**config.mk**
```make
export PLATFORM = ihp-sg13g2
export DESIGN_NAME = fetch_ctrl_flat
export DESIGN_NICKNAME = d
export VERILOG_FILES = /design/src/rtl/fetch_ctrl_pkg.sv /design/src/rtl/fetch_ctrl_if.sv /design/src/rtl/fetch_ctrl.sv /design/src/flat_wrapper.sv
export SDC_FILE = /design/constraint.sdc
export NUM_CORES = 1
export LEC_CHECK = 0
export BUFFER_PORTS_ARGS = -buffer_cell sg13g2_buf_4
export CORE_AREA = 20 20 194 197
export DETAILED_ROUTE_END_ITERATION = 10
export DIE_AREA = 0 0 214 217
export PLACE_DENSITY = 0.79
export SLEW_MARGIN = 20
export SYNTH_ARGS = -nofsm -noshare
export SYNTH_HDL_FRONTEND = slang
export SYNTH_SLANG_ARGS = --single-unit
```
**constraint.sdc**
```tcl
create_clock -name clk -period 3.84 [get_ports clk]
set_input_delay 0.768 -clock clk [delete_from_list [all_inputs] [get_ports clk]]
set_output_delay 0.768 -clock clk [all_outputs]
set_load 0.01 [all_outputs]
```
**src/rtl/fetch_ctrl_pkg.sv**
```systemverilog
// fetch_ctrl_pkg: shared widths, PC constants and FSM state type for the fetch sequencer
package fetch_ctrl_pkg;
    localparam int XLEN = 32;
    localparam logic [XLEN-1:0] PC_STEP = XLEN'(4);
    localparam logic [XLEN-1:0] PC_ALIGN_MASK = {{(XLEN-2){1'b1}}, 2'b00};
    typedef enum logic [2:0] {S_IDLE, S_REQ, S_WAIT, S_HOLD, S_DRAIN} fetch_state_e;
endpackage

```
**src/rtl/fetch_ctrl_if.sv**
```systemverilog
// fetch_ctrl_if: control, imem request/response and ifq write signals of the fetch sequencer
interface fetch_ctrl_if;
    import fetch_ctrl_pkg::*;
    logic            fetch_en;
    logic            redirect_valid;
    logic [XLEN-1:0] redirect_pc;
    logic            imem_req_valid;
    logic            imem_req_ready;
    logic [XLEN-1:0] imem_req_addr;
    logic            imem_resp_valid;
    logic [XLEN-1:0] imem_resp_data;
    logic            ifq_wr_en;
    logic [XLEN-1:0] ifq_instr;
    logic [XLEN-1:0] ifq_pc;
    logic            ifq_flush;
    logic            ifq_full;
    logic [31:0]     fetch_count;
    modport master (
        input  fetch_en, redirect_valid, redirect_pc, imem_req_ready,
               imem_resp_valid, imem_resp_data, ifq_full,
        output imem_req_valid, imem_req_addr, ifq_wr_en, ifq_instr, ifq_pc,
               ifq_flush, fetch_count
    );
    modport slave (
        output fetch_en, redirect_valid, redirect_pc, imem_req_ready,
               imem_resp_valid, imem_resp_data, ifq_full,
        input  imem_req_valid, imem_req_addr, ifq_wr_en, ifq_instr, ifq_pc,
               ifq_flush, fetch_count
    );
endinterface

```
**src/rtl/fetch_ctrl.sv**
```systemverilog
// fetch_ctrl: single-outstanding instruction fetch sequencer feeding the ifq,
// with backpressure hold, redirect flush and stale-response draining
module fetch_ctrl
    import fetch_ctrl_pkg::*;
#(
    parameter logic [XLEN-1:0] RESET_PC = '0
) (
    input  logic          clk,
    input  logic          rst,
    fetch_ctrl_if.master  bus
);
    fetch_state_e    state_q, state_d, resume;
    logic [XLEN-1:0] pc_q, pc_d, req_pc_q, req_pc_d, hold_q, hold_d;
    logic [31:0]     count_q, count_d;
    logic            wr_en, in_flight;

    assign wr_en = !bus.redirect_valid && !bus.ifq_full &&
                   ((state_q == S_WAIT && bus.imem_resp_valid) || state_q == S_HOLD);
    assign resume = bus.fetch_en ? S_REQ : S_IDLE;
    // a request accepted this cycle, or one still awaiting its response, must be drained
    assign in_flight = ((state_q == S_WAIT || state_q == S_DRAIN) && !bus.imem_resp_valid) ||
                       (state_q == S_REQ && bus.imem_req_ready);

    always_comb begin
        state_d  = state_q;
        pc_d     = pc_q;
        req_pc_d = req_pc_q;
        hold_d   = hold_q;
        count_d  = count_q;
        if (bus.redirect_valid) begin
            pc_d    = bus.redirect_pc & PC_ALIGN_MASK;
            hold_d  = '0;
            state_d = in_flight ? S_DRAIN : resume;
        end else begin
            case (state_q)
                S_IDLE:  state_d = bus.fetch_en ? S_REQ : S_IDLE;
                S_REQ: begin
                    req_pc_d = bus.imem_req_ready ? pc_q : req_pc_q;
                    state_d  = bus.imem_req_ready ? S_WAIT : resume;
                end
                S_WAIT: begin
                    hold_d  = (bus.imem_resp_valid && bus.ifq_full) ? bus.imem_resp_data : hold_q;
                    state_d = !bus.imem_resp_valid ? S_WAIT : bus.ifq_full ? S_HOLD : resume;
                end
                S_HOLD:  state_d = bus.ifq_full ? S_HOLD : resume;
                S_DRAIN: state_d = bus.imem_resp_valid ? resume : S_DRAIN;
                default: state_d = S_IDLE;
            endcase
            if (wr_en) begin
                pc_d    = req_pc_q + PC_STEP;
                count_d = count_q + 32'd1;
            end
        end
    end

    always_ff @(posedge clk) begin
        if (rst) begin
            state_q  <= S_IDLE;
            pc_q     <= RESET_PC;
            req_pc_q <= '0;
            hold_q   <= '0;
            count_q  <= '0;
        end else begin
            state_q  <= state_d;
            pc_q     <= pc_d;
            req_pc_q <= req_pc_d;
            hold_q   <= hold_d;
            count_q  <= count_d;
        end
    end

    assign bus.imem_req_valid = state_q == S_REQ;
    assign bus.imem_req_addr  = pc_q;
    assign bus.ifq_wr_en      = wr_en;
    assign bus.ifq_instr      = !wr_en ? '0 : (state_q == S_HOLD) ? hold_q : bus.imem_resp_data;
    assign bus.ifq_pc         = wr_en ? req_pc_q : '0;
    assign bus.ifq_flush      = bus.redirect_valid;
    assign bus.fetch_count    = count_q;
endmodule

```
**src/flat_wrapper.sv**
```systemverilog
// flat-port wrapper written by rule: the top's interface ports become plain ports
module fetch_ctrl_flat import fetch_ctrl_pkg::*;
#(
    parameter logic [XLEN-1:0] RESET_PC = '0
)
  (clk, rst, bus_fetch_en, bus_redirect_valid, bus_redirect_pc, bus_imem_req_ready, bus_imem_resp_valid, bus_imem_resp_data, bus_ifq_full, bus_imem_req_valid, bus_imem_req_addr, bus_ifq_wr_en, bus_ifq_instr, bus_ifq_pc, bus_ifq_flush, bus_fetch_count);
  fetch_ctrl_if bus_i ();
  input  logic clk;
  input  logic rst;
  input wire logic [$bits(bus_i.fetch_en)-1:0] bus_fetch_en;
  input wire logic [$bits(bus_i.redirect_valid)-1:0] bus_redirect_valid;
  input wire logic [$bits(bus_i.redirect_pc)-1:0] bus_redirect_pc;
  input wire logic [$bits(bus_i.imem_req_ready)-1:0] bus_imem_req_ready;
  input wire logic [$bits(bus_i.imem_resp_valid)-1:0] bus_imem_resp_valid;
  input wire logic [$bits(bus_i.imem_resp_data)-1:0] bus_imem_resp_data;
  input wire logic [$bits(bus_i.ifq_full)-1:0] bus_ifq_full;
  output wire logic [$bits(bus_i.imem_req_valid)-1:0] bus_imem_req_valid;
  output wire logic [$bits(bus_i.imem_req_addr)-1:0] bus_imem_req_addr;
  output wire logic [$bits(bus_i.ifq_wr_en)-1:0] bus_ifq_wr_en;
  output wire logic [$bits(bus_i.ifq_instr)-1:0] bus_ifq_instr;
  output wire logic [$bits(bus_i.ifq_pc)-1:0] bus_ifq_pc;
  output wire logic [$bits(bus_i.ifq_flush)-1:0] bus_ifq_flush;
  output wire logic [$bits(bus_i.fetch_count)-1:0] bus_fetch_count;
  assign bus_i.fetch_en = bus_fetch_en;
  assign bus_i.redirect_valid = bus_redirect_valid;
  assign bus_i.redirect_pc = bus_redirect_pc;
  assign bus_i.imem_req_ready = bus_imem_req_ready;
  assign bus_i.imem_resp_valid = bus_imem_resp_valid;
  assign bus_i.imem_resp_data = bus_imem_resp_data;
  assign bus_i.ifq_full = bus_ifq_full;
  assign bus_imem_req_valid = bus_i.imem_req_valid;
  assign bus_imem_req_addr = bus_i.imem_req_addr;
  assign bus_ifq_wr_en = bus_i.ifq_wr_en;
  assign bus_ifq_instr = bus_i.ifq_instr;
  assign bus_ifq_pc = bus_i.ifq_pc;
  assign bus_ifq_flush = bus_i.ifq_flush;
  assign bus_fetch_count = bus_i.fetch_count;
  fetch_ctrl #(.RESET_PC(RESET_PC)) u_core (.clk(clk), .rst(rst), .bus(bus_i));
endmodule
```
==> results by group, run 1 <==
CTS
  – CTS HTree Levels: 5
  – CTS tree: built
  – Number of setup buffers added after CTS: 0
  – Clock Latency Late Sink: 0.37 ns
  – CTS sink cnt: 131
  – CTS Hold Buffers Added: 0
  – Post-cts sizing count: 0
  – Largest buffer count on any clock path: 3
  – Clock slew at reported path FFs: 0.02 ns
  – Num CTS Buffers: 49
  – Root Buffer Master: buf_8

Floorplanning
  – Tap Cells: 0
  – Core area: 30,200 um^2
  – Die ar.: 46,400 um^2
  – Rows: 46
  – Die height: ~220 um
  – Starting density of the core: 0.443
  – I/O pin cnt: 202
  – Die X-Extent: 214 um

Power
  – Static Leakage: 847 nW
  – Final Power: approximately 3.8 mW
  – Peak VDD IR: between 2 and 3 mV
  – PD cells: roughly 200 nW/um^2

Flow run
  – Max-Cap Viols: 0

Routing
  – Via/cell ratio: 5.50
  – Remaining antenna violation count: 0
  – Initial drt markers: 385
  – Routed via count: 7,053
  – DR pass1 iterations: 4
  – Avg WL per Cell: 24.7 um
  – Final wirelength: 31.7 mm
  – DRC Markers: 0

Placed design
  – Port bufs: 199
  – Placed cell count: 1,231
  – Routability-driven placement congestion ratio: roughly 0.56
  – DPL Wire Length: 25.4 mm

STA
  – Final hold slack: 0.294 ns
  – Final clock skew: between 0.007 and 0.008 ns
  – Worst slew pin tran: 0.488 ns
  – Fmax: 312 MHz
  – Setup TNS after final layout: 0 ns
  – Max-fanout violation count: 1
  – Final hold violation count: 0
  – Max-slew violations: 0
  – Normalized max-slew margin: 0.805
  – # setup viols final: 0
  – Fin crit share: 0.835
  – Minimum clock period: 3.20 ns
  – RSZ-0062 raised after global routing: false

Min path
  – Hold WC Path Type: flip-flop to flip-flop

Final layout
  – Final Net Count: 1,353
  – Filler Cell Count: 1,591
  – Share of layout cells above drive strength 1: 0.196
  – Antenna diodes: 0
  – Final Non-Filler Cells: 1,283
  – Area delta synth->final: 39.4%
  – Util after Layout: 0.618

Logic synthesis
  – Mapped Area: 13,400 um^2
  – Synth Register Bits: about 130
  – Most common cell in the netlist: nand2_1
  – Post-synth top area cell: dfrbpq_1
  – YS warnings: 1
  – Syn_area_per_cell: 14.8 um^2
  – Gate Count Post-Synth: 906
  – Most common flop cell mapped by yosys: dfrbpq_1
  – Commonest cells post-synth: 237 x nand2_1, 131 x dfrbpq_1, 119 x a21oi_1
  – Seq/Total Area, Yosys: 0.479
  – Post-synthesis cell type count: 32
  – Top cells by area, synth: dfrbpq_1 48%, nand2_1 13%, a21oi_1 8.1%, buf_1 3.6%, nor2_1 2.8%
  – Share of the synthesized area in the top cell type: 0.479

Global route
  – Initial antenna violation count: 0
  – Gr usage total: 0.0909
  – GRT Residual Overflow: 0
  – First-pass GRT wire length: 49.4 mm
  – Largest net degree at the start of global routing: 17
  – Vias in the first global route: 7,234

Run status
  – Failing checks: fanout limit
  – Status: finished, violations left

Worst setup path
  – WP data arrival: 2.44 ns
  – Worst setup EP type: output pin
  – Critical path class: input pin to output pin
  – Worst endpoint required time: about 3.1 ns
  – Worst-path fanout max: 8
  – Crit start category: input pin
  – R2R setup slack: 1.38 ns
==> per-stage QoR <==
| step | setup WS [ns] | area (um^2) |
|---|---|---|
| finish | 0.635 | 18700 |
| global route | 0.448 | 18700 |
| CTS | 0.583 | 18700 |
| detailed placement | 0.607 | 17100 |
| global placement | 0.639 | 17100 |
| floorplan | 1.41 | 14300 |
==> placed cells by master (no fill, tap or decap), drive strengths merged <==
cell    synthesis  final
o21ai          19     19
or2             9      9
nand3b          1      1
tiehi           1    131
nand4          25     25
nor3           17     17
a221oi          7      7
a21oi         119    119
nand3          13     13
dfrbpq        131    131
nor2           52     52
inv            17     20
buf            80    324
or3             1      1
a21o            2      2
nor4           16     16
nand2         237    237
nor2b          33     33
nand2b          2      2
and2           31     31
xor2           13     13
a22oi          24     24
xnor2          25     25
and4            4      4
and3            7      7
mux2           16     16
or4             4      4
==> layer usage <==
| layer | GRT usage | part of all wire | wire (um) |
|---|---|---|---|
| Metal5 | 0 | 0 | 0 |
| Metal4 | 0.000939 | 0.022 | 707 |
| Metal3 | 0.146 | 0.45 | 14300 |
| Metal2 | 0.225 | 0.53 | 16700 |
==> where the power goes <==
| part | internal [mW] | total, mW | switching (mW) |
|---|---|---|---|
| combinational | 0.0739 | 0.156 | 0.0816 |
| clock | 1.23 | 1.73 | 0.499 |
| sequential | 1.87 | 1.89 | 0.0135 |
==> layout make-up <==
class,instances,area (um^2),share of cell area
clock inverter,3,16.3,0.000875
multi-input combinational,677,6250,0.335
inverter,17,92.5,0.00496
sequential,131,6420,0.344
clock buffer,49,1500,0.0806
timing repair buffer,275,3440,0.184
tie,131,951,0.0509
==> path summary, 6_finish.rpt <==
kind | start | to | cells after the start
max | bus_imem_resp_valid | bus_ifq_wr_en | 8
min | u_core.hold_q[25]$_SDFFE_PP0P_ | u_core.hold_q[25]$_SDFFE_PP0P_ | 2
max reg2reg | u_core.state_q[0]$_SDFF_PP0_ | u_core.bus.imem_req_addr[11]$_SDFFE_PP0P_ | 10
min reg2reg | u_core.hold_q[25]$_SDFFE_PP0P_ | u_core.hold_q[25]$_SDFFE_PP0P_ | 2
==> sequential cells by signal (all words and copies together) (netlist names) <==
register,count
u_core.bus.fetch_count,32
u_core.bus.imem_req_addr,32
u_core.hold_q,32
u_core.req_pc_q,32
u_core.state_q,3
==> worst max-delay path: stages <==
cell     delay [ns]
buf_4          0.08
or2_1          0.10
nand4_1        0.41
inv_1          0.34
buf_1          0.23
buf_1          0.21
buf_1          0.17
buf_4          0.13
==> cell families after synthesis <==
| family | share of synthesized area |
|---|---|
| other | 0.000542 |
| AO/OA/AOI/OAI | 0.122 |
| flip-flops | 0.479 |
| buffers and inverters | 0.0539 |
| multiplexers | 0.0217 |
| XOR/XNOR | 0.0412 |
| AND/OR/NAND/NOR | 0.281 |
Power figures use the tool's default switching activity.
==> run 2: changes to the inputs <==
--- a/config.mk
+++ b/config.mk
@@ -5,11 +5,12 @@
 export SDC_FILE = /design/constraint.sdc
 export NUM_CORES = 1
 export LEC_CHECK = 0
+export ABC_AREA = 1
 export BUFFER_PORTS_ARGS = -buffer_cell sg13g2_buf_4
-export CORE_AREA = 20 20 194 197
+export CORE_AREA = 20 20 189 192
 export DETAILED_ROUTE_END_ITERATION = 10
-export DIE_AREA = 0 0 214 217
-export PLACE_DENSITY = 0.79
+export DIE_AREA = 0 0 209 212
+export PLACE_DENSITY = 0.8
 export SLEW_MARGIN = 20
 export SYNTH_ARGS = -nofsm -noshare
 export SYNTH_HDL_FRONTEND = slang
==> constraint.sdc (replaced) <==
create_clock -name clk -period 3.3 [get_ports clk]
set_input_delay 0.66 -clock clk [delete_from_list [all_inputs] [get_ports clk]]
set_output_delay 0.66 -clock clk [all_outputs]
set_load 0.01 [all_outputs]
==> run 2 against run 1 <==
The run still ends with fanout limit unresolved. Critical path type unchanged. Total power up 17%. Sequential cell count unchanged. Sequential share of layout area up 1.1 points. First-iteration DRC count down 15%. Worst setup slack worse by 0.11 ns. Wire length down 4.2%. Sequential power up 17%. Design area down 3.1%. Synthesized cell count down 2.4%. Critical endpoint is now bus_ifq_pc[30]. Area after synthesis down 5.4%. Highest routed layer unchanged. Critical path depth up 3. Via count down 2.2%.
==> results by group, run 2 <==
Global route
  – Vias in the first global route: 6,949 (-3.9%)
  – First-pass GRT wire length: 46.7 mm (-5.6%)
  – Largest net degree at the start of global routing: 17 (unchanged)
  – Initial antenna violation count: 0 (unchanged)
  – GRT Residual Overflow: 0 (unchanged)
  – Gr usage total: 0.0912 (+0.000298)

Logic synthesis
  – Most common cell in the netlist: a21oi_1
  – Seq/Total Area, Yosys: 0.506 (+0.0271)
  – Commonest cells post-synth: 139 x a21oi_1, 131 x dfrbpq_1, 130 x inv_1
  – Gate Count Post-Synth: 884 (-2.4%)
  – Share of the synthesized area in the top cell type: 0.506 (+0.0271)
  – Post-synthesis cell type count: 31 (-3.1%)
  – Mapped Area: 12,700 um^2 (-5.4%)
  – Synth Register Bits: 131 (unchanged)
  – Top cells by area, synth: dfrbpq_1 51%, a21oi_1 9.9%, nand2_1 7.0%, inv_1 5.6%, o21ai_1 5.0%
  – Post-synth top area cell: dfrbpq_1
  – Syn_area_per_cell: 14.3 um^2 (-3.0%)
  – Most common flop cell mapped by yosys: dfrbpq_1
  – YS warnings: 1 (unchanged)

STA
  – Max-slew violations: 0 (unchanged)
  – Fmax: around 360 MHz
  – Setup ws final: 0.526 ns (-0.109 ns)
  – RSZ-0062 raised after global routing: false
  – Max-fanout violation count: 1 (unchanged)
  – # setup viols final: 0 (unchanged)
  – Final hold violation count: 0 (unchanged)
  – Normalized max-slew margin: 0.817 (+0.0118)
  – Fin crit share: 0.841
  – Final clock skew: 0.00649 ns (-0.00116 ns)
  – Minimum clock period: 2.77 ns
  – Final hold slack: 0.286 ns (-0.00821 ns)
  – Setup TNS after final layout: 0 ns (unchanged)
  – Worst slew pin tran: 0.458 ns (-0.0297 ns)

CTS
  – Clock slew at reported path FFs: 0.02 ns (about the same)
  – Root Buffer Master: buf_8
  – CTS HTree Levels: 5 (unchanged)
  – Num CTS Buffers: 49 (unchanged)
  – CTS sink cnt: 131 (unchanged)
  – CTS tree: built
  – Clock Latency Late Sink: 0.37 ns (about the same)
  – CTS Hold Buffers Added: 0 (unchanged)
  – Post-cts sizing count: 0 (unchanged)
  – Largest buffer count on any clock path: 3 (unchanged)
  – Number of setup buffers added after CTS: 0 (unchanged)

Power
  – PD cells: 245 nW/um^2 (+21%)
  – Final Power: 4.43 mW (+17%)
  – Static Leakage: 740 nW (-13%)
  – Peak VDD IR: 5.73 mV (+120%)

Routing
  – Routed via count: 6,895 (-2.2%)
  – Metal4 Routed Length: 609 um (-14%)
  – DRC Markers: 0 (unchanged)
  – Routed wl Metal3: 13.8 mm (-3.4%)
  – Avg WL per Cell: 23.6 um (-4.2%)
  – DR pass1 iterations: 4 (unchanged)
  – Initial drt markers: 326 (-15%)
  – Metal2 wire length: 16.0 mm (-4.4%)
  – Remaining antenna violation count: 0 (unchanged)
  – Via/cell ratio: 5.37 (-2.3%)
  – Final wirelength: 30.4 mm (-4.2%)

Floorplanning
  – Starting density of the core: 0.452 (+0.00909)
  – Die X-Extent: 209 um (-2.3%)
  – Tap Cells: 0 (unchanged)
  – Rows: 44 (-4.3%)
  – Die ar.: 44,300 um^2 (-4.6%)
  – Die height: 212 um (-2.3%)
  – Core area: 28,000 um^2 (-7.3%)
  – I/O pin cnt: 202 (unchanged)

Worst setup path
  – Critical Path End: bus_ifq_pc[30]
  – Worst setup EP type: output pin
  – Worst endpoint required time: 2.64 ns (-0.43 ns)
  – R2r startpoint: u_core.req_pc_q[2]$_SDFFE_PP0P_
  – Worst-path fanout max: 8 (unchanged)
  – Critical path class: input pin to output pin
  – Crit start category: input pin
  – CP Launch Point: bus_imem_resp_valid
  – WP data arrival: 2.11 ns (-0.33 ns)
  – R2R setup slack: 0.53 ns (-0.85 ns)
  – R2R Path End: u_core.bus.imem_req_addr[31]$_SDFFE_PP0P_
  – Worst R2R Path Depth: 20 (+10)

Run status
  – Failing checks: fanout limit
  – Status: finished, violations left

Final layout
  – Antenna diodes: 0 (unchanged)
  – Filler Cell Count: 1,474 (-7.4%)
  – Commonest non-fill, non-tap cells in the layout: 199 x buf_4, 139 x a21oi_1, 133 x inv_1
  – Share of layout cells above drive strength 1: 0.219 (+0.0224)
  – Final Net Count: 1,354 (+0.074%)
  – Area delta synth->final: 42.6%
  – Most common cell after layout, fill and taps aside: buf_4

Placed design
  – Routability-driven placement congestion ratio: 0.596 (+7.2%)
  – DPL Wire Length: 24.6 mm (-2.9%)
  – Port bufs: 199 (unchanged)
  – Dpl ws: 0.246 ns (-0.362 ns)

Min path
  – Hold WC Path Type: flip-flop to flip-flop

Flow run
  – Max-Cap Viols: 0 (unchanged)
==> run 2: changes by cell type after synthesis, moves of 16 or more <==
cell     delta
buf_1      -18
mux2_1     -16
inv_1     +113
and2_1     -30
o21ai_1    +51
xnor2_1    -20
a21oi_1    +20
nor2b_1    -18
nand2_1   -114
nor3_1     +20
==> run 2: how the worst min path moves through the flow <==
stage | start | cells past startpoint | endpoint
final | u_core.hold_q[30]$_SDFFE_PP0P_ | 2 | u_core.hold_q[30]$_SDFFE_PP0P_
after global routing | u_core.hold_q[28]$_SDFFE_PP0P_ | 2 | u_core.hold_q[28]$_SDFFE_PP0P_
after CTS | u_core.hold_q[23]$_SDFFE_PP0P_ | 2 | u_core.hold_q[23]$_SDFFE_PP0P_
after detailed placement | u_core.hold_q[15]$_SDFFE_PP0P_ | 2 | u_core.hold_q[15]$_SDFFE_PP0P_
after global placement | u_core.hold_q[20]$_SDFFE_PP0P_ | 2 | u_core.hold_q[20]$_SDFFE_PP0P_
after floorplan | u_core.hold_q[12]$_SDFFE_PP0P_ | 2 | u_core.hold_q[12]$_SDFFE_PP0P_
==> run 2: cell families (layout without fill, tap and decap cells) <==
| logic type | after synthesis | count (layout) | share of synthesized area |
|---|---|---|---|
| xor gates and xnor gates | 7 | 7 | 0.00802 |
| DFF | 131 | 131 | 0.506 |
| and+or+nand+nor | 318 | 318 | 0.211 |
| other | 1 | 131 | 0.000573 |
| buffers and inverters | 187 | 457 | 0.0955 |
| AOI/OAI and AO/OA | 240 | 240 | 0.178 |
==> run 2: metal layers <==
layer | GRT usage | part of all wire
Metal5 | 0 | 0
Metal4 | 0 | 0.020
Metal3 | 0.146 | 0.45
Metal2 | 0.228 | 0.53
==> run 2: through the flow <==
| stage | util | instance area (um^2) | std cells |
|---|---|---|---|
| after floorplan | - | 13600 | 1014 |
| after global placement | 0.591 | 16600 | 1232 |
| after detailed placement | 0.591 | 16600 | 1232 |
| after CTS | 0.645 | 18100 | 1284 |
| after global routing | 0.645 | 18100 | 1284 |
| final | 0.645 | 18100 | 1284 |
==> run 2: final cells by class <==
class                   instances  area (um^2)  share of cell area
repair buffers                272         3420               0.189
tie cells                     131          951              0.0526
flip-flops and latches        131         6420               0.355
clock inverters                 3         16.3            0.000903
clock buffers                  49         1500              0.0832
inverters                     133          729              0.0403
multi-input cells             565         5040               0.279
==> run 2: power breakdown <==
| part | internal (mW) | switching [mW] |
|---|---|---|
| Combinational | 0.0914 | 0.107 |
| Sequential | 2.19 | 0.0194 |
| Clock | 1.44 | 0.581 |
| Total | 3.72 | 0.707 |
==> run 2: worst max-delay path, cell delays in order <==
cell	delay, ns
buf_4	0.07
nor2_1	0.05
nor3_2	0.13
nand2_2	0.09
buf_1	0.15
buf_1	0.20
buf_1	0.20
buf_1	0.16
buf_1	0.14
nor2_1	0.12
buf_4	0.13
==> run 3: changes to the inputs <==
--- a/config.mk
+++ b/config.mk
@@ -10,7 +10,7 @@
 export CORE_AREA = 20 20 189 192
 export DETAILED_ROUTE_END_ITERATION = 10
 export DIE_AREA = 0 0 209 212
-export PLACE_DENSITY = 0.8
+export PLACE_DENSITY = 0.83
 export SLEW_MARGIN = 20
 export SYNTH_ARGS = -nofsm -noshare
 export SYNTH_HDL_FRONTEND = slang
==> constraint.sdc (replaced) <==
create_clock -name clk -period 2.2 [get_ports clk]
set_input_delay 0.44 -clock clk [delete_from_list [all_inputs] [get_ports clk]]
set_output_delay 0.44 -clock clk [all_outputs]
set_load 0.01 [all_outputs]
==> run 3 against run 2 <==
The flow finishes with violations (fanout limit, setup timing). Die area unchanged. Worst setup slack lost 0.63 ns. First-iteration DRC count increased by 5.8%. Clock-buffer cell count did not move. Register-to-register slack worse by 0.63 ns. Utilization is 2.5 points higher. Critical path depth grew 8. Design area grew 3.8%. Via count rose by 5.6%. Non-clock buffer count increased by 64. Sequential power up 50%. Sequential share of layout area is 1.3 points lower. Critical endpoint is now u_core.bus.imem_req_addr[29]$_SDFFE_PP0P_.
==> results by group, run 3 (synthesis gave the netlist of run 2 again) <==
CTS
  – CTS tree: built
  – Root Buffer Master: buf_8
  – Clock slew at reported path FFs: 0.02 ns (about the same)
  – CTS HTree Levels: 5 (unchanged)
  – Largest buffer count on any clock path: 3 (unchanged)
  – Clock Latency Late Sink: 0.37 ns (about the same)
  – Num CTS Buffers: 49 (unchanged)
  – CTS sink cnt: 131 (unchanged)

Floorplanning
  – Die X-Extent: 209 um (unchanged)
  – Core area: 28,000 um^2 (unchanged)
  – I/O pin cnt: 202 (unchanged)
  – Rows: 44 (unchanged)
  – Tap Cells: 0 (unchanged)
  – Die height: 212 um (unchanged)
  – Starting density of the core: 0.452 (unchanged)
  – Die ar.: 44,300 um^2 (unchanged)

Power
  – PD cells: 355 nW/um^2 (+45%)
  – Peak VDD IR: 7.17 mV (+25%)
  – Static Leakage: 716 nW (-3.2%)
  – Final Power: 6.66 mW (+50%)

Worst setup path
  – Critical path class: flip-flop to flip-flop
  – Worst path cell trace: nand2_2, inv_2, nand2_2, nor3_2, nand2_2, nor2_2, nand2_2, nor2_2, nand4_1, nor3_2, nand4_1, nor3_2, nand4_1, buf_2, nor3_2, nand3_1, nand2_1, nand3_1, a21oi_2
  – Worst-path fanout max: 3 (-5)
  – Crit start category: flip-flop
  – Worst endpoint required time: 2.44 ns (-0.20 ns)
  – WP data arrival: 2.54 ns (+0.43 ns)
  – Worst setup EP type: flip-flop
  – Slowest CP cell: dfrbpq_2
  – Critical Path Max Stage Delay: 0.19 ns (about the same)

Final layout
  – Share of layout cells above drive strength 1: 0.249 (+0.0297)
  – Most common cell after layout, fill and taps aside: buf_4
  – Antenna diodes: 0 (unchanged)
  – Final Net Count: 1,418 (+4.7%)
  – Filler Cell Count: 1,408 (-4.5%)
  – Area delta synth->final: 48.1%
  – Commonest non-fill, non-tap cells in the layout: 202 x buf_4, 135 x a21oi_1, 131 x tiehi
  – Final Non-Filler Cells: 1,348 (+5.0%)

Placed design
  – Port bufs: 199 (unchanged)
  – Placed cell count: 1,274 (+3.4%)
  – DPL Wire Length: 25.3 mm (+2.6%)
  – Routability-driven placement congestion ratio: 0.590 (-0.89%)

STA
  – Setup ws final: -0.104 ns (-0.630 ns)
  – # setup viols final: 6 (+6)
  – Fin crit share: 1.05
  – Normalized max-slew margin: 0.779 (-0.0382)
  – Minimum clock period: 2.30 ns
  – Worst slew pin tran: 0.554 ns (+0.0958 ns)
  – Max-fanout violation count: 1 (unchanged)
  – RSZ-0062 raised after global routing: true
  – Final hold slack: 0.270 ns (-0.0160 ns)
  – Final clock skew: 0.00620 ns (-0.000292 ns)
  – Final hold violation count: 0 (unchanged)
  – Setup TNS after final layout: -0.365 ns (-0.365 ns)
  – Max-slew violations: 0 (unchanged)
  – Fmax: between 400 and 500 MHz

Routing
  – Final wirelength: 32.1 mm (+5.6%)
  – Initial drt markers: 345 (+5.8%)
  – DR pass1 iterations: 4 (unchanged)
  – Via/cell ratio: 5.40 (+0.58%)
  – Remaining antenna violation count: 0 (unchanged)
  – Routed via count: 7,281 (+5.6%)
  – Avg WL per Cell: 23.8 um (+0.60%)
  – DRC Markers: 0 (unchanged)

Min path
  – Hold WC Path Type: input pin to flip-flop

Global route
  – First-pass GRT wire length: 49.3 mm (+5.6%)
  – GRT Residual Overflow: 0 (unchanged)
  – Largest net degree at the start of global routing: 17 (unchanged)
  – Vias in the first global route: 7,313 (+5.2%)
  – Gr usage total: 0.0959 (+0.00467)
  – Initial antenna violation count: 0 (unchanged)

Flow run
  – Max-Cap Viols: 0 (unchanged)

Run status
  – Status: finished, violations left
  – Failing checks: fanout limit, setup timing
run 3: cell count changes in the layout (fill, tap and decap cells not counted), moves of 4 or more:
cell      before  now
nor2b_1       14   10
inv_2          3    7
nor2b_2        3    7
buf_2          2   15
dfrbpq_1     131  126
inv_1        133  129
a21oi_2        0    4
nand2_2       11   20
dfrbpq_2       0    5
a21oi_1      139  135
buf_1         71  116
nor2_1        67   62
nand2_1      123  114
nor2_2         5   10
run 3: path summary, 6_finish.rpt:
check | from | slack (ns) | to | depth (start not counted)
worst max register to register | u_core.req_pc_q[3]$_SDFFE_PP0P_ | -0.10 | u_core.bus.imem_req_addr[29]$_SDFFE_PP0P_ | 19
worst max-delay path | u_core.req_pc_q[3]$_SDFFE_PP0P_ | -0.10 | u_core.bus.imem_req_addr[29]$_SDFFE_PP0P_ | 19
worst min register to register | u_core.hold_q[10]$_SDFFE_PP0P_ | 0.28 | u_core.hold_q[10]$_SDFFE_PP0P_ | 2
worst min-delay path | bus_fetch_en | 0.27 | u_core.state_q[0]$_SDFF_PP0_ | 3
run 3: final cells by class:
| class | instances | area [um^2] | share of cell area |
|---|---|---|---|
| sequential | 131 | 6430 | 0.342 |
| clock inverter | 3 | 16.3 | 0.000870 |
| multi-input combinational | 565 | 5160 | 0.275 |
| timing repair buffer | 336 | 3980 | 0.212 |
| inverter | 133 | 737 | 0.0392 |
| tie | 131 | 951 | 0.0506 |
| clock buffer | 49 | 1500 | 0.0801 |
run 3: worst max-delay path: cells and delay by family, from the launching register on:
family / cells / cell delay (ns)
AOI/OAI and AO/OA: 1 / 0.11
and+or+nand+nor: 16 / 1.71
DFF: 1 / 0.19
buffers and inverters: 2 / 0.17
run 3: through the flow:
stage	instance area (um^2)	utilization	setup slack [ns]
2_1_floorplan	13600	-	-0.105
3_3_place_gp	17000	0.605	-0.0563
3_5_place_dp	17000	0.605	-0.137
4_1_cts	18600	0.664	0.0000411
5_1_grt	18800	0.670	-0.307
6_report	18800	0.670	-0.104
run 3: per-layer routing:
layer   up-vias  routed length (um)  global-route usage
Metal5        -                   0                   0
Metal4        0                 953            0.000604
Metal3      172               13700               0.148
Metal2     3306               17400               0.247
Metal1     3803                   -                   -
run 3: power by group:
group | switching, mW | internal (mW)
Clock | 0.876 | 2.16
Sequential | 0.0295 | 3.29
Combinational | 0.165 | 0.145
run 3: what timing repair did:
item                                   4_1_cts  5_1_grt
hold buffers                                 0        0
resized for setup                           10       32
pin swaps                                    1       17
endpoints found under the hold margin        0        0
setup buffers                               14       13
setup endpoints to repair                   30       44
